<file path="src/rtl/simple_pkg.sv">
// Shared opcode and condition-flag definitions for the SIMPLE execute-stage shifter.
package simple_pkg;

    typedef logic [3:0] opcode_t;

    localparam opcode_t OP_SLL = 4'd8;
    localparam opcode_t OP_SLR = 4'd9;
    localparam opcode_t OP_SRL = 4'd10;
    localparam opcode_t OP_SRA = 4'd11;

    localparam int FLAG_S = 3;
    localparam int FLAG_Z = 2;
    localparam int FLAG_C = 1;
    localparam int FLAG_V = 0;

endpackage

</file>
<file path="src/rtl/shifter_level.sv">
// One barrel level: shifts/rotates by 2^K when enabled, recording the bit shifted out.
module shifter_level
    import simple_pkg::*;
#(
    parameter int WIDTH = 16,
    parameter int K     = 0
) (
    input  opcode_t          op,
    input  logic             en,
    input  logic             sign,
    input  logic [WIDTH-1:0] d,
    input  logic             c,
    output logic [WIDTH-1:0] q,
    output logic             cq
);

    localparam int S = 1 << K;

    always_comb begin
        q  = d;
        cq = c;
        if (en) begin
            case (op)
                OP_SLL: begin
                    q  = {d[WIDTH-S-1:0], {S{1'b0}}};
                    cq = d[WIDTH-S];
                end
                OP_SLR: begin
                    q  = {d[WIDTH-S-1:0], d[WIDTH-1:WIDTH-S]};
                    cq = d[WIDTH-S];
                end
                OP_SRL: begin
                    q  = {{S{1'b0}}, d[WIDTH-1:S]};
                    cq = d[S-1];
                end
                OP_SRA: begin
                    // fill comes from the original operand MSB, carried alongside the data
                    q  = {{S{sign}}, d[WIDTH-1:S]};
                    cq = d[S-1];
                end
                default: begin
                    q  = d;
                    cq = c;
                end
            endcase
        end
    end

endmodule

</file>
<file path="src/rtl/shifter_pipe.sv">
// Pipelined log2 barrel shifter (SLL/SLR/SRL/SRA) with valid/ready, flush and SZCV flags.
// Optional build macro SHIFTER_ROT_CARRY_EN: SLR reports C = result[0] when amt != 0.
module shifter_pipe
    import simple_pkg::*;
#(
    parameter int WIDTH    = 16,
    parameter int SHW      = $clog2(WIDTH),
    parameter int PIPE_ALL = 0
) (
    input  logic             clk,
    input  logic             rst_n,
    input  logic             flush,
    input  logic             in_valid,
    output logic             in_ready,
    input  logic [3:0]       opcode,
    input  logic [WIDTH-1:0] a,
    input  logic [SHW-1:0]   amt,
    output logic             out_valid,
    input  logic             out_ready,
    output logic [WIDTH-1:0] result,
    output logic [3:0]       cond
);

    logic                      adv;
    logic [SHW-1:0]            lvl_valid;
    logic [SHW-1:0][3:0]       lvl_op;
    logic [SHW-1:0][SHW-1:0]   lvl_amt;
    logic [SHW-1:0]            lvl_sign;
    logic [SHW-1:0][WIDTH-1:0] lvl_d;
    logic [SHW-1:0][WIDTH-1:0] lvl_q;
    logic [SHW-1:0]            lvl_c;
    logic [SHW-1:0]            lvl_cq;

    logic [WIDTH-1:0]          fin_res;
    logic                      fin_c;
    logic [3:0]                fin_cond;

    // Single global stall: every register in the pipe moves together.
    assign adv      = !out_valid | out_ready;
    assign in_ready = adv;

    genvar gi;
    generate
        for (gi = 0; gi < SHW; gi++) begin : g_level
            shifter_level #(
                .WIDTH (WIDTH),
                .K     (gi)
            ) u_level (
                .op   (lvl_op[gi]),
                .en   (lvl_amt[gi][gi]),
                .sign (lvl_sign[gi]),
                .d    (lvl_d[gi]),
                .c    (lvl_c[gi]),
                .q    (lvl_q[gi]),
                .cq   (lvl_cq[gi])
            );
        end

        if (PIPE_ALL != 0) begin : g_piped
            logic [SHW-2:0]            valid_reg;
            logic [SHW-2:0][3:0]       op_reg;
            logic [SHW-2:0][SHW-1:0]   amt_reg;
            logic [SHW-2:0]            sign_reg;
            logic [SHW-2:0][WIDTH-1:0] data_reg;
            logic [SHW-2:0]            carry_reg;

            always_ff @(posedge clk or negedge rst_n) begin
                if (!rst_n) begin
                    valid_reg <= '0;
                    op_reg    <= '0;
                    amt_reg   <= '0;
                    sign_reg  <= '0;
                    data_reg  <= '0;
                    carry_reg <= '0;
                end else if (flush) begin
                    valid_reg <= '0;
                end else if (adv) begin
                    valid_reg <= lvl_valid[SHW-2:0];
                    op_reg    <= lvl_op[SHW-2:0];
                    amt_reg   <= lvl_amt[SHW-2:0];
                    sign_reg  <= lvl_sign[SHW-2:0];
                    data_reg  <= lvl_q[SHW-2:0];
                    carry_reg <= lvl_cq[SHW-2:0];
                end
            end

            assign lvl_valid = {valid_reg, in_valid};
            assign lvl_op    = {op_reg, opcode};
            assign lvl_amt   = {amt_reg, amt};
            assign lvl_sign  = {sign_reg, a[WIDTH-1]};
            assign lvl_d     = {data_reg, a};
            assign lvl_c     = {carry_reg, 1'b0};
        end else begin : g_comb
            assign lvl_valid = {SHW{in_valid}};
            assign lvl_op    = {SHW{opcode}};
            assign lvl_amt   = {SHW{amt}};
            assign lvl_sign  = {SHW{a[WIDTH-1]}};
            assign lvl_d     = {lvl_q[SHW-2:0], a};
            assign lvl_c     = {lvl_cq[SHW-2:0], 1'b0};
        end
    endgenerate

    assign fin_res = lvl_q[SHW-1];

    always_comb begin
        fin_c = 1'b0;
        if (lvl_amt[SHW-1] != '0) begin
            case (lvl_op[SHW-1])
                OP_SLL, OP_SRL, OP_SRA: fin_c = lvl_cq[SHW-1];
`ifdef SHIFTER_ROT_CARRY_EN
                OP_SLR:                 fin_c = fin_res[0];
`endif
                default:                fin_c = 1'b0;
            endcase
        end
        fin_cond         = '0;
        fin_cond[FLAG_S] = fin_res[WIDTH-1];
        fin_cond[FLAG_Z] = (fin_res == '0);
        fin_cond[FLAG_C] = fin_c;
        fin_cond[FLAG_V] = 1'b0;
    end

    always_ff @(posedge clk or negedge rst_n) begin
        if (!rst_n) begin
            out_valid <= 1'b0;
            result    <= '0;
            cond      <= '0;
        end else if (flush) begin
            out_valid <= 1'b0;
        end else if (adv) begin
            out_valid <= lvl_valid[SHW-1];
            result    <= fin_res;
            cond      <= fin_cond;
        end
    end

endmodule

</file>
<file path="config.mk">
export PLATFORM = asap7
export DESIGN_NAME = shifter_pipe
export DESIGN_NICKNAME = d
export VERILOG_FILES = /design/src/rtl/simple_pkg.sv /design/src/rtl/shifter_level.sv /design/src/rtl/shifter_pipe.sv
export SDC_FILE = /design/constraint.sdc
export NUM_CORES = 1
export LEC_CHECK = 0
export BUFFER_PORTS_ARGS = -buffer_cell BUFx2_ASAP7_75t_R
export CAP_MARGIN = 25
export CORE_MARGIN = 1.5
export CORE_UTILIZATION = 35
export CORNER = TC
export CTS_BUF_LIST = BUFx16f_ASAP7_75t_R
export DETAILED_ROUTE_END_ITERATION = 7
export HOLD_SLACK_MARGIN = 12.0
export PLACE_DENSITY = 0.63
export SYNTH_ARGS = -nofsm -noshare
export SYNTH_HDL_FRONTEND = slang
export SYNTH_SLANG_ARGS = --single-unit
</file>
<file path="constraint.sdc">
# times in ps, capacitances in fF
create_clock -name clk -period 460 [get_ports clk]
set_input_delay 46 -clock clk [delete_from_list [all_inputs] [get_ports clk]]
set_output_delay 46 -clock clk [all_outputs]
set_load 0.5 [all_outputs]
</file>
<file path="asap7_excerpts/config.mk">
# Excerpt of asap7/config.mk
# A value set with ?= is a default, which the design's own settings replace.
export DONT_USE_CELLS          = *x1p*_ASAP7* *xp*_ASAP7*
export DONT_USE_CELLS          += SDF* ICG*
export IO_PLACER_H             ?= M4
export IO_PLACER_V             ?= M5
export MIN_ROUTING_LAYER       ?= M2
export MIN_CLK_ROUTING_LAYER   ?= M4
export MAX_ROUTING_LAYER       ?= M7
</file>
<file path="asap7_excerpts/tech.lef">
# Excerpt of asap7/lef/asap7_tech_1x_201209.lef
LAYER M2
  TYPE ROUTING ;
  DIRECTION HORIZONTAL ;
  WIDTH 0.018 ;
  PITCH 0.045 0.036 ;
END M2
LAYER M3
  TYPE ROUTING ;
  DIRECTION VERTICAL ;
  PITCH 0.036 ;
  WIDTH 0.018 ;
END M3
LAYER M4
  TYPE ROUTING ;
  DIRECTION HORIZONTAL ;
  PITCH 0.048 ;
  WIDTH 0.024 ;
END M4
LAYER M5
  TYPE ROUTING ;
  DIRECTION VERTICAL ;
  PITCH 0.048 ;
  WIDTH 0.024 ;
END M5
LAYER M6
  TYPE ROUTING ;
  DIRECTION HORIZONTAL ;
  PITCH 0.064 ;
  WIDTH 0.032 ;
END M6
LAYER M7
  TYPE ROUTING ;
  DIRECTION VERTICAL ;
  PITCH 0.064 ;
  WIDTH 0.032 ;
  TYPE ROUTING ;
  DIRECTION VERTICAL ;
END M7
# Excerpt of asap7/lef/asap7sc7p5t_28_R_1x_220121a.lef
SITE asap7sc7p5t
  CLASS CORE ;
  SIZE 0.054 BY 0.270 ;
END asap7sc7p5t
</file>
<file path="asap7_excerpts/setRC.tcl">
# Excerpt of asap7/setRC.tcl
# kohm/um and fF/um, for estimates until the routed wires are extracted.
set_layer_rc -layer M2 -resistance 4.62311E-02 -capacitance 1.84542E-01
set_layer_rc -layer M3 -resistance 3.63251E-02 -capacitance 1.53955E-01
set_layer_rc -layer M4 -resistance 2.03083E-02 -capacitance 1.89434E-01
set_layer_rc -layer M5 -resistance 1.93005E-02 -capacitance 1.71593E-01
set_layer_rc -layer M6 -resistance 1.18619E-02 -capacitance 1.76146E-01
set_layer_rc -layer M7 -resistance 1.25311E-02 -capacitance 1.47030E-01
set_wire_rc -signal -resistance 3.23151E-02 -capacitance 1.73323E-01
set_wire_rc -clock -resistance 5.13971E-02 -capacitance 1.44549E-01
</file>
<file path="asap7_excerpts/cells.lib">
/* Parts of the Liberty data used for synthesis and timing (excerpt, values as in the source). It
   holds, for a selection of cell families, the type with the most total area after synthesis (run
   1). Some cells of the worst setup path after layout (run 1) are included. Delay tables are given
   for some arcs of that path, cut to the rows and columns near its slews and loads. Where several
   tables fit an arc's edges, the slowest sets its delay; tables that set no delay on this path are
   left out. All files have the units and conditions of the first. Everything else is left out. */
/* asap7/lib/NLDM/asap7sc7p5t_AO_RVT_TT_nldm_211120.lib.gz */
library (asap7sc7p5t_AO_RVT_TT_nldm_211120) {
  delay_model : table_lookup;
  capacitive_load_unit (1,ff);
  leakage_power_unit : "1pW";
  time_unit : "1ps";
  voltage_unit : "1V";
  input_threshold_pct_fall : 50;
  input_threshold_pct_rise : 50;
  nom_temperature : 25;
  nom_voltage : 0.7;
  output_threshold_pct_fall : 50;
  output_threshold_pct_rise : 50;
  slew_lower_threshold_pct_fall : 10;
  slew_lower_threshold_pct_rise : 10;
  slew_upper_threshold_pct_fall : 90;
  slew_upper_threshold_pct_rise : 90;
  operating_conditions (PVT_0P7V_25C) {
    process : 1;
    temperature : 25;
    voltage : 0.7;
  }
  lu_table_template (delay_template_7x7_x1) {
    variable_1 : input_net_transition;
    variable_2 : total_output_net_capacitance;
  }
  cell (AO221x1_ASAP7_75t_R) {
    area : 0.1458;
    pin (Y) {
      direction : output;
      function : "(A1 * A2) + (B1 * B2) + (C)";
      max_capacitance : 46.08;
      timing () {
        related_pin : "A2";
        timing_sense : positive_unate;
        timing_type : combinational;
        when : "(A1 * B1 * !B2 * !C)";
        cell_fall (delay_template_7x7_x1) {
          index_1 ("10, 20");
          index_2 ("1.44, 2.88, 5.76");
          values ( \
            "34.3262, 40.2662, 50.5874", \
            "36.5586, 42.5101, 52.8192" \
          );
        }
      }
    }
    pin (A1) {
      direction : input;
      capacitance : 0.47191;
    }
    pin (A2) {
      direction : input;
      capacitance : 0.437606;
    }
    pin (B1) {
      direction : input;
      capacitance : 0.517836;
    }
    pin (B2) {
      direction : input;
      capacitance : 0.484954;
    }
    pin (C) {
      direction : input;
      capacitance : 0.481658;
    }
  }
  cell (AO31x2_ASAP7_75t_R) {
    area : 0.23328;
    leakage_power () {
      value : 216.797;
    }
    pin (Y) {
      direction : output;
      function : "(A1 * A2 * A3) + (B)";
      max_capacitance : 92.16;
    }
    pin (A1) {
      direction : input;
      capacitance : 1.10756;
    }
    pin (A2) {
      direction : input;
      capacitance : 1.03094;
    }
    pin (A3) {
      direction : input;
      capacitance : 1.02065;
    }
    pin (B) {
      direction : input;
      capacitance : 0.911775;
    }
  }
}
/* asap7/lib/NLDM/asap7sc7p5t_INVBUF_RVT_TT_nldm_220122.lib.gz */
library (asap7sc7p5t_INVBUF_RVT_TT_nldm_211120) {
  lu_table_template (delay_template_7x7_x1) {
    variable_1 : input_net_transition;
    variable_2 : total_output_net_capacitance;
  }
  cell (BUFx2_ASAP7_75t_R) {
    area : 0.0729;
    pin (Y) {
      direction : output;
      function : "A";
      max_capacitance : 92.16;
      timing () {
        related_pin : "A";
        timing_sense : positive_unate;
        timing_type : combinational;
        cell_rise (delay_template_7x7_x1) {
          index_1 ("5, 10");
          index_2 ("5.76, 11.52, 23.04");
          values ( \
            "26.5415, 38.1179, 60.9729", \
            "28.3809, 39.8884, 62.7182" \
          );
        }
      }
    }
    pin (A) {
      direction : input;
      capacitance : 0.534279;
    }
  }
  cell (INVx4_ASAP7_75t_R) {
    area : 0.08748;
    pin (Y) {
      direction : output;
      function : "!A";
      max_capacitance : 184.32;
      timing () {
        related_pin : "A";
        timing_sense : negative_unate;
        timing_type : combinational;
        cell_fall (delay_template_7x7_x1) {
          index_1 ("40, 80, 160");
          index_2 ("11.52, 23.04, 46.08");
          values ( \
            "24.3913, 34.9901, 53.5655", \
            "32.7445, 46.9008, 68.0923", \
            "43.6063, 62.9161, 92.1205" \
          );
        }
      }
    }
    pin (A) {
      direction : input;
      capacitance : 2.33645;
    }
  }
}
/* asap7/lib/NLDM/asap7sc7p5t_OA_RVT_TT_nldm_211120.lib.gz */
library (asap7sc7p5t_OA_RVT_TT_nldm_211120) {
  lu_table_template (delay_template_7x7_x1) {
    variable_1 : input_net_transition;
    variable_2 : total_output_net_capacitance;
  }
  cell (OA211x2_ASAP7_75t_R) {
    area : 0.11664;
    pin (Y) {
      direction : output;
      function : "(A1 * B * C) + (A2 * B * C)";
      max_capacitance : 92.16;
      timing () {
        related_pin : "A1";
        timing_sense : positive_unate;
        timing_type : combinational;
        cell_fall (delay_template_7x7_x1) {
          index_1 ("40, 80");
          index_2 ("1.44, 2.88");
          values ( \
            "40.2139, 44.1153", \
            "48.3965, 52.5205" \
          );
        }
      }
    }
    pin (A1) {
      direction : input;
      capacitance : 0.488092;
    }
    pin (A2) {
      direction : input;
      capacitance : 0.516908;
    }
    pin (B) {
      direction : input;
      capacitance : 0.393812;
    }
    pin (C) {
      direction : input;
      capacitance : 0.404454;
    }
  }
  cell (OA21x2_ASAP7_75t_R) {
    area : 0.10206;
    leakage_power () {
      value : 177.822;
    }
    pin (Y) {
      direction : output;
      function : "(A1 * B) + (A2 * B)";
      max_capacitance : 92.16;
    }
    pin (A1) {
      direction : input;
      capacitance : 0.554684;
    }
    pin (A2) {
      direction : input;
      capacitance : 0.584891;
    }
    pin (B) {
      direction : input;
      capacitance : 0.572654;
    }
  }
}
/* asap7/lib/NLDM/asap7sc7p5t_SEQ_RVT_TT_nldm_220123.lib */
library (asap7sc7p5t_SEQ_RVT_TT_nldm_220123) {
  cell (DFFASRHQNx1_ASAP7_75t_R) {
    area : 0.37908;
    leakage_power () {
      value : 288.555;
    }
    pin (QN) {
      direction : output;
      function : "IQN";
      max_capacitance : 46.08;
    }
    pin (CLK) {
      direction : input;
      capacitance : 0.462899;
    }
    pin (D) {
      direction : input;
      capacitance : 0.561679;
    }
    pin (RESETN) {
      direction : input;
      capacitance : 0.73979;
    }
    pin (SETN) {
      direction : input;
      capacitance : 1.07945;
    }
    ff (IQN,IQNN) {
      clear : "!SETN";
      clocked_on : "CLK";
      next_state : "!D";
      preset : "!RESETN";
    }
  }
}
/* asap7/lib/NLDM/asap7sc7p5t_SIMPLE_RVT_TT_nldm_211120.lib.gz */
library (asap7sc7p5t_SIMPLE_RVT_TT_nldm_211120) {
  lu_table_template (delay_template_7x7_x1) {
    variable_1 : input_net_transition;
    variable_2 : total_output_net_capacitance;
  }
  cell (AND5x1_ASAP7_75t_R) {
    area : 0.11664;
    pin (Y) {
      direction : output;
      function : "(A * B * C * D * E)";
      max_capacitance : 368.64;
      timing () {
        related_pin : "E";
        timing_sense : positive_unate;
        timing_type : combinational;
        cell_rise (delay_template_7x7_x1) {
          index_1 ("20, 40, 80");
          index_2 ("5.76, 11.52");
          values ( \
            "63.2084, 86.7433", \
            "65.7611, 89.3145", \
            "69.8445, 93.4479" \
          );
        }
      }
    }
    pin (A) {
      direction : input;
      capacitance : 0.515454;
    }
    pin (B) {
      direction : input;
      capacitance : 0.467662;
    }
    pin (C) {
      direction : input;
      capacitance : 0.466734;
    }
    pin (D) {
      direction : input;
      capacitance : 0.468173;
    }
    pin (E) {
      direction : input;
      capacitance : 0.505024;
    }
  }
  cell (NAND2x1_ASAP7_75t_R) {
    area : 0.08748;
    leakage_power () {
      value : 91.2355;
    }
    pin (Y) {
      direction : output;
      function : "(!A) + (!B)";
      max_capacitance : 46.08;
    }
    pin (A) {
      direction : input;
      capacitance : 0.990183;
    }
    pin (B) {
      direction : input;
      capacitance : 0.990331;
    }
  }
  cell (OR3x1_ASAP7_75t_R) {
    area : 0.08748;
    pin (Y) {
      direction : output;
      function : "(A) + (B) + (C)";
      max_capacitance : 46.08;
      timing () {
        related_pin : "B";
        timing_sense : positive_unate;
        timing_type : combinational;
        cell_fall (delay_template_7x7_x1) {
          index_1 ("40, 80");
          index_2 ("2.88, 5.76, 11.52, 23.04");
          values ( \
            "45.0603, 55.3883, 74.5117, 111.955", \
            "52.2006, 62.8343, 82.1971, 119.682" \
          );
        }
      }
    }
    pin (A) {
      direction : input;
      capacitance : 0.591509;
    }
    pin (B) {
      direction : input;
      capacitance : 0.553062;
    }
    pin (C) {
      direction : input;
      capacitance : 0.553348;
    }
  }
}
</file>
# --- Use of the excerpt's cells after synthesis (run 1) ---
synth_cells_by_type:
  columns: ["cell", "count", "area_um2"]
  rows:
  - ["DFFASRHQNx1", 19, 7.203]
  - ["AO31x2", 15, 3.499]
  - ["NAND2x1", 39, 3.412]
  - ["OA21x2", 33, 3.368]
  - ["BUFx2", 31, 2.260]
  - ["OA211x2", 15, 1.750]
  - ["AO221x1", 11, 1.604]
  - ["OR3x1", 13, 1.137]
  - ["AND5x1", 2, 0.233]
  - ["INVx4", 1, 0.087]
  - ["types not in the excerpt (30)", 255, 26.084]
  - ["total", 434, 50.636]

# --- Worst setup path after layout (run 1), arc by arc ---
# With extracted wires. A load is pins plus wire; the timer also models wire resistance, so a delay can differ from the table's value at that load.
layout_path_start:
  path_kind: "input port to flip-flop"
  input_arrival_ps: 46.0
layout_arcs:
  columns: ["cell", "arc", "edge_in_out", "wire_delay_in_ps", "in_slew_ps", "output_load_fF", "arc_delay_ps"]
  rows:
  - ["BUFx2", "A to Y", "rise to rise", 0.0, 0.1, 9.21, 30.5]
  - ["INVx4", "A to Y", "rise to fall", 1.1, 47.2, 19.83, 31.9]
  - ["OR3x1", "B to Y", "fall to fall", 2.4, 48.5, 8.61, 66.0]
  - ["OA211x2", "A1 to Y", "fall to fall", 0.4, 67.5, 1.00, 44.6]
  - ["AO31x2", "B to Y", "fall to fall", 0.1, 13.8, 3.54, 26.3]
  - ["AO221x1", "A2 to Y", "fall to fall", 1.1, 17.8, 1.89, 37.8]
  - ["OA211x2", "B to Y", "fall to fall", 0.1, 22.3, 1.08, 40.0]
  - ["OAI21x1", "A2 to Y", "fall to rise", 0.1, 15.2, 2.00, 18.0]
  - ["AND5x1", "E to Y", "rise to rise", 0.3, 32.8, 1.12, 45.9]
  - ["AO31x2", "A3 to Y", "rise to rise", 0.1, 19.8, 0.63, 21.9]
layout_capture:
  arrival_ps: 414.8
  required_time_ps: 477.4
  setup_slack_ps: 62.7

==> results of run 1 <==
==> cell usage after synthesis, drive strengths merged (11+ instances only) <==
| cell | n | area (sq um) |
|---|---|---|
| NAND2 | 39 | 3.41 |
| DFFASRHQN | 19 | 7.20 |
| INV | 43 | 2.01 |
| NOR2 | 14 | 1.22 |
| AOI22 | 11 | 1.60 |
| AND2 | 35 | 3.06 |
| OR3 | 13 | 1.14 |
| BUF | 43 | 3.54 |
| AO21 | 35 | 3.06 |
| OA211 | 15 | 1.75 |
| AO31 | 15 | 3.50 |
| AND3 | 14 | 1.22 |
| AO221 | 11 | 1.60 |
| OA21 | 33 | 3.37 |
==> cell families (layout without fill, tap and decap cells) <==
logic type	Yosys count	in the layout
DFF	19	19
AOI/OAI and AO/OA	186	186
and+or+nand+nor	141	141
buffers and inverters	86	112
other	2	20
==> cell type report <==
class	count	area share
multi-input combinational	327	0.668
sequential	19	0.127
timing repair buffer	65	0.0900
tap	88	0.0454
inverter	43	0.0356
clock buffer	3	0.0170
tie	20	0.0155
clock inverter	1	0.000774
==> worst max-delay path, delay by kind of cell <==
| kind | cells | cell delay, ps |
|---|---|---|
| AND/OR/NAND/NOR | 2 | 112 |
| buffers and inverters | 2 | 62 |
| AO/OA/AOI/OAI | 6 | 189 |
==> routing by layer <==
metal  vias up  GRT usage
M7           -          0
M6           0          0
M5           0     0.0102
M4          22     0.0170
M3         291      0.135
M2        2493      0.172
M1        1667          -
==> power breakdown <==
part / internal (W) / switching (W)
registers: 0.0000497 / 0.00000306
logic: 0.0000544 / 0.0000648
clock network: 0.0000455 / 0.0000183
==> per-stage QoR <==
| stage | util | total power [W] | instances | instance area (sq um) | hold WS, ps |
|---|---|---|---|---|---|
| after floorplan | - | 0.000147 | 452 | 51.4 | 24.8 |
| after global placement | 0.390 | 0.000172 | 562 | 55.5 | 56.8 |
| after detailed placement | 0.390 | 0.000172 | 562 | 55.5 | 58.3 |
| after CTS | 0.397 | 0.000236 | 566 | 56.5 | 21.0 |
| after global routing | 0.397 | 0.000245 | 566 | 56.5 | 19.7 |
| final | 0.397 | 0.000236 | 566 | 56.5 | 19.0 |
==> flip-flops by register name (all words and copies together), names as in the netlist <==
register,count
cond,2
out_valid,1
result,16
==> worst min path at each step <==
| stage | startpoint | endpoint | cells after the start |
|---|---|---|---|
| 6_report | rst_n | result[11] | 1 |
| 5_1_grt | rst_n | result[11] | 1 |
| 4_1_cts | rst_n | result[11] | 1 |
| 3_5_place_dp | result[7] | result[7] | 1 |
| 3_3_place_gp | result[15] | result[15] | 1 |
| 2_1_floorplan | rst_n | cond[1] | 0 |
==> out/qor.csv, run 1 <==
stage,metric,value,unit
logic_synthesis,ys.flop_type,DFFASRHQNx1,
layout,layout-drive-gt1-share,0.412,
layout,regArea,7.20,sq um
sta,setup_viol,0,
sta,max_freq,2520,MHz
logic_synthesis,synthArstFlopShare,1.00,
critical_path,r2r_setup_slack,184,ps
sta,final-hold-violation-count,0,
place,port_buffers,49,
critical_path,crit_path_end_kind,flop,
grt,grt_use_total,0.0692,
routing,wl_per_cell,2.33,um
critical_path,reg2reg_depth,6,
sta,fin_ws,62.7,ps
routing,post_drt_via_cell_ratio,7.90,
logic_synthesis,synthDistinctLibCells,40,
worst_hold_path,min_path_type,input port to asynchronous set/reset pin,
floorplan,dieArea,226,sq um
critical_path,cp-start-kind,input port,
clocking,cts_setup_buffers,0,
run,cap_violations,0,
sta,relSlewSlack,0.561,
layout,final_common_cell,BUFx2,
logic_synthesis,synth-seq-area-share,0.142,
grt,grt_pass1_vias,3902,
logic_synthesis,synth-compound-area-share,0.494,
logic_synthesis,synthSimpleGateAreaFrac,0.253,
floorplan,num_rows,44,
routing,drc,0,
pwr,p_per_area,4170,nW/um^2
grt,grt_pass1_wl,2.09,mm
layout,layout_common_cells,"BUFx2 (49), INVx1 (41), NAND2x1 (39)",
critical_path,path_max_fanout,24,
routing,dr.pass1.iters,4,
logic_synthesis,ys_warn_count,1,
sta,final.setup.tns,0,ps
sta,clock_skew,2.00,ps
floorplan,initial_core_util,0.356,
sta,rsz0062_at_grt,no,
routing,wl_m3,620,um
clocking,clockBufferDepth,2,
critical_path,required,477,ps
clocking,cts_root_buf,BUFx16f,
layout,multi_input_area,37.8,sq um
layout,area_growth,11.7,%
routing,wl_m4,140,um
logic_synthesis,ys_ff_latch,19,
sta,layout_min_cycle_time,397,ps
sta,worst_pin_slew,141,ps
place,dp_hpwl,1.05,mm
place,gp_congestion,0.593,
critical_path,crit_type,input port to flop,
pwr,p_leak,39.9,nW
clocking,clkTransAtPathRegs,9,ps
layout,antenna_cells,0,
pwr,peakVddDrop,2.09,mV
routing,drtIter0Drc,213,
routing,routed_wl,1.32,mm
clocking,numCtsBuffers,3,
clocking,cts_max_level,1,
grt,grt_max_degree,51,
logic_synthesis,synth_xor_area_frac,0,
routing,vias,4473,
logic_synthesis,synth_comb_area_leader,compound AO/OA/AOI/OAI gates,
critical_path,worstPathArrival,415,ps
clocking,cts_tree,done,
critical_path,critPathLaunch,opcode[3],
clocking,cts.sink_count,19,
critical_path,reg2reg_to,cond[2],
sta,slew_violations,0,
critical_path,crit_chain,BUFx2 > INVx4 > OR3x1 > OA211x2 > AO31x2 > AO221x1 > OA211x2 > OAI21x1 > AND5x1 > AO31x2,
floorplan,die_x,15.0,um
sta,finalCritPeriodShare,0.864,
floorplan,die_h,15.0,um
critical_path,critPathSlowestCell,OR3x1,
floorplan,core,142,sq um
grt,grt-ovfl-total,0,
routing,wl_m2,538,um
layout,nFillCells,686,
logic_synthesis,syn_area,50.6,sq um
critical_path,endpoint,cond[2],
clocking,cts_resized,0,
layout,nets,508,
critical_path,reg2reg_from,out_valid,
place,place_ws,31.1,ps
run_status,outcome,completed,
logic_synthesis,syn_inst,434,
critical_path,cpPeakStageDelay,66,ps
routing,top_layer,M5,
logic_synthesis,synthAdderAreaFrac,0,
clocking,holdBufCountCts,0,
clocking,insertion_delay,37,ps
routing,ant_nets,0,
logic_synthesis,avgSynthCellArea,0.117,sq um
floorplan,ios,51,
No activity file was read; power rests on OpenSTA's default activity.
==> run 2: changes to the inputs <==
- CORE_UTILIZATION: 35 -> 25
- PLACE_DENSITY: 0.63 -> 0.51
==> run 2 against run 1 <==
Clock-buffer cell count is the same. Non-clock buffer count grew 2. Clock skew shrank 1.1 ps. Global-route usage shrank 1.3 points. Total power grew 0.79%. Wire length grew 9.0%. Critical path type unchanged.
==> out/qor.csv, run 2 (synthesis results as in run 1) <==
stage,metric,value,unit
run_status,outcome,completed,
critical_path,r2r_setup_slack,178,ps
routing,dr.pass1.iters,6,
pwr,power_frac_seq,0.222,
clocking,cts.sink_count,19,
clocking,cts_max_level,1,
routing,ant_nets,0,
pwr,swShare,0.368,
routing,wl_m4,164,um
critical_path,worstPathArrival,402,ps
pwr,power.total,0.000238,W
sta,clock_skew,0.873,ps
layout,layout_common_cells,"BUFx2 (49), INVx1 (41), NAND2x1 (39)",
clocking,holdBufCountCts,0,
critical_path,crit_type,input port to flop,
pwr,clockPowerShare,0.270,
clocking,cts_root_buf,BUFx16f,
sta,rsz0062_at_grt,no,
sta,max_freq,2600,MHz
pwr,p_int,0.000150,W
layout,area_growth,13.3,%
clocking,insertion_delay,36,ps
floorplan,dieArea,297,sq um
floorplan,die_h,17.2,um
layout,layout-drive-gt1-share,0.415,
sta,final.setup.tns,0,ps
pwr,peakVddDrop,1.58,mV
layout,regMostFlops,result,
critical_path,path_max_fanout,17,
grt,grt_pass1_vias,4016,
sta,final-hold-violation-count,0,
routing,wl_per_cell,2.47,um
clocking,cts_setup_buffers,0,
routing,wl_m2,604,um
floorplan,num_rows,52,
place,gp_congestion,0.579,
layout,largest_reg_flops,16,
routing,drc,0,
clocking,numCtsBuffers,3,
pwr,p_sw,0.0000874,W
critical_path,crit_path_end_kind,flop,
grt,grt-ovfl-total,0,
clocking,clockBufferDepth,2,
critical_path,cp-start-kind,input port,
clocking,clkTransAtPathRegs,10,ps
critical_path,reg2reg_from,out_valid,
floorplan,core,199,sq um
routing,post_drt_via_cell_ratio,7.70,
routing,drtIter0Drc,133,
sta,slew_violations,0,
layout,reg_top3,"result x16, cond x2, out_valid x1",
critical_path,critPathLaunch,amt[0],
place,port_buffers,49,
routing,vias,4499,
floorplan,initial_core_util,0.254,
pwr,p_per_area,4140,nW/um^2
layout,final_common_cell,BUFx2,
sta,holdWs,20.2,ps
critical_path,required,478,ps
grt,grt_pass1_wl,2.22,mm
place,dp_hpwl,1.12,mm
routing,routed_wl,1.44,mm
clocking,cts_resized,0,
routing,wl_m3,635,um
worst_hold_path,min_path_type,input port to asynchronous set/reset pin,
pwr,p_leak,40.7,nW
sta,worst_pin_slew,122,ps
sta,relSlewSlack,0.620,
run,cap_violations,0,
layout,nets,510,
clocking,cts_tree,done,
sta,setup_viol,0,
layout,antenna_cells,0,
sta,finalCritPeriodShare,0.835,
pwr,comb_power_share,0.508,
grt,grt_use_total,0.0566,
floorplan,die_x,17.2,um
floorplan,ios,51,
grt,grt_max_degree,51,
sta,layout_min_cycle_time,384,ps
[run 2: cell types whose count changed in the layout (fill, tap and decap cells not counted), sizes merged]
cell,before,now
BUF,68,70
[run 2: worst paths after layout]
kind                               to  depth (start not counted)
max reg2reg                   cond[2]                          7
min reg2reg                result[15]                          1
min                        result[15]                          1
max                           cond[2]                         11
max in group asynchronous   result[1]                          1
min in group clk            out_valid                          2
[run 2: critical path, cell delays in order]
cell	delay, ps
BUFx2	25
INVx5	21
OR3x1	64
BUFx3	45
OA211x2	36
OAI22x1	24
OA22x2	31
AND3x1	24
AO221x1	25
AND4x1	35
AO31x2	23
[run 2: layout make-up]
type,count,area [sq um]
clock inverter,1,0.0437
fill,984,142
timing repair buffer,67,5.44
tap,104,3.03
inverter,43,2.01
tie,20,0.875
sequential,19,7.20
clock buffer,3,0.962
multi-input combinational,327,37.8
[run 2: routing by layer]
metal	track usage	share of wire	vias up
M7	0	0	-
M6	0	0	0
M5	0.0121	0.025	0
M4	0.0165	0.11	23
M3	0.102	0.44	345
M2	0.145	0.42	2460
M1	-	-	1671
[run 2: stage by stage]
stage | setup slack (ps) | utilization | cells | cell area, sq um
6_report | 75.7 | 0.288 | 584 | 57.4
5_1_grt | 66.9 | 0.288 | 584 | 57.4
4_1_cts | 80.6 | 0.288 | 584 | 57.4
3_5_place_dp | 43.3 | 0.283 | 580 | 56.4
3_3_place_gp | 47.1 | 0.283 | 580 | 56.4
2_1_floorplan | 97.0 | - | 452 | 51.4
[run 2: power groups by stage]
| stage | clock network, W | registers (W) | logic, W |
|---|---|---|---|
| floorplan | 0 | 0.0000530 | 0.0000944 |
| global placement | 0 | 0.0000534 | 0.000120 |
| detailed placement | 0 | 0.0000535 | 0.000121 |
| CTS | 0.0000650 | 0.0000528 | 0.000121 |
| global route | 0.0000662 | 0.0000532 | 0.000127 |
| finish | 0.0000641 | 0.0000527 | 0.000121 |
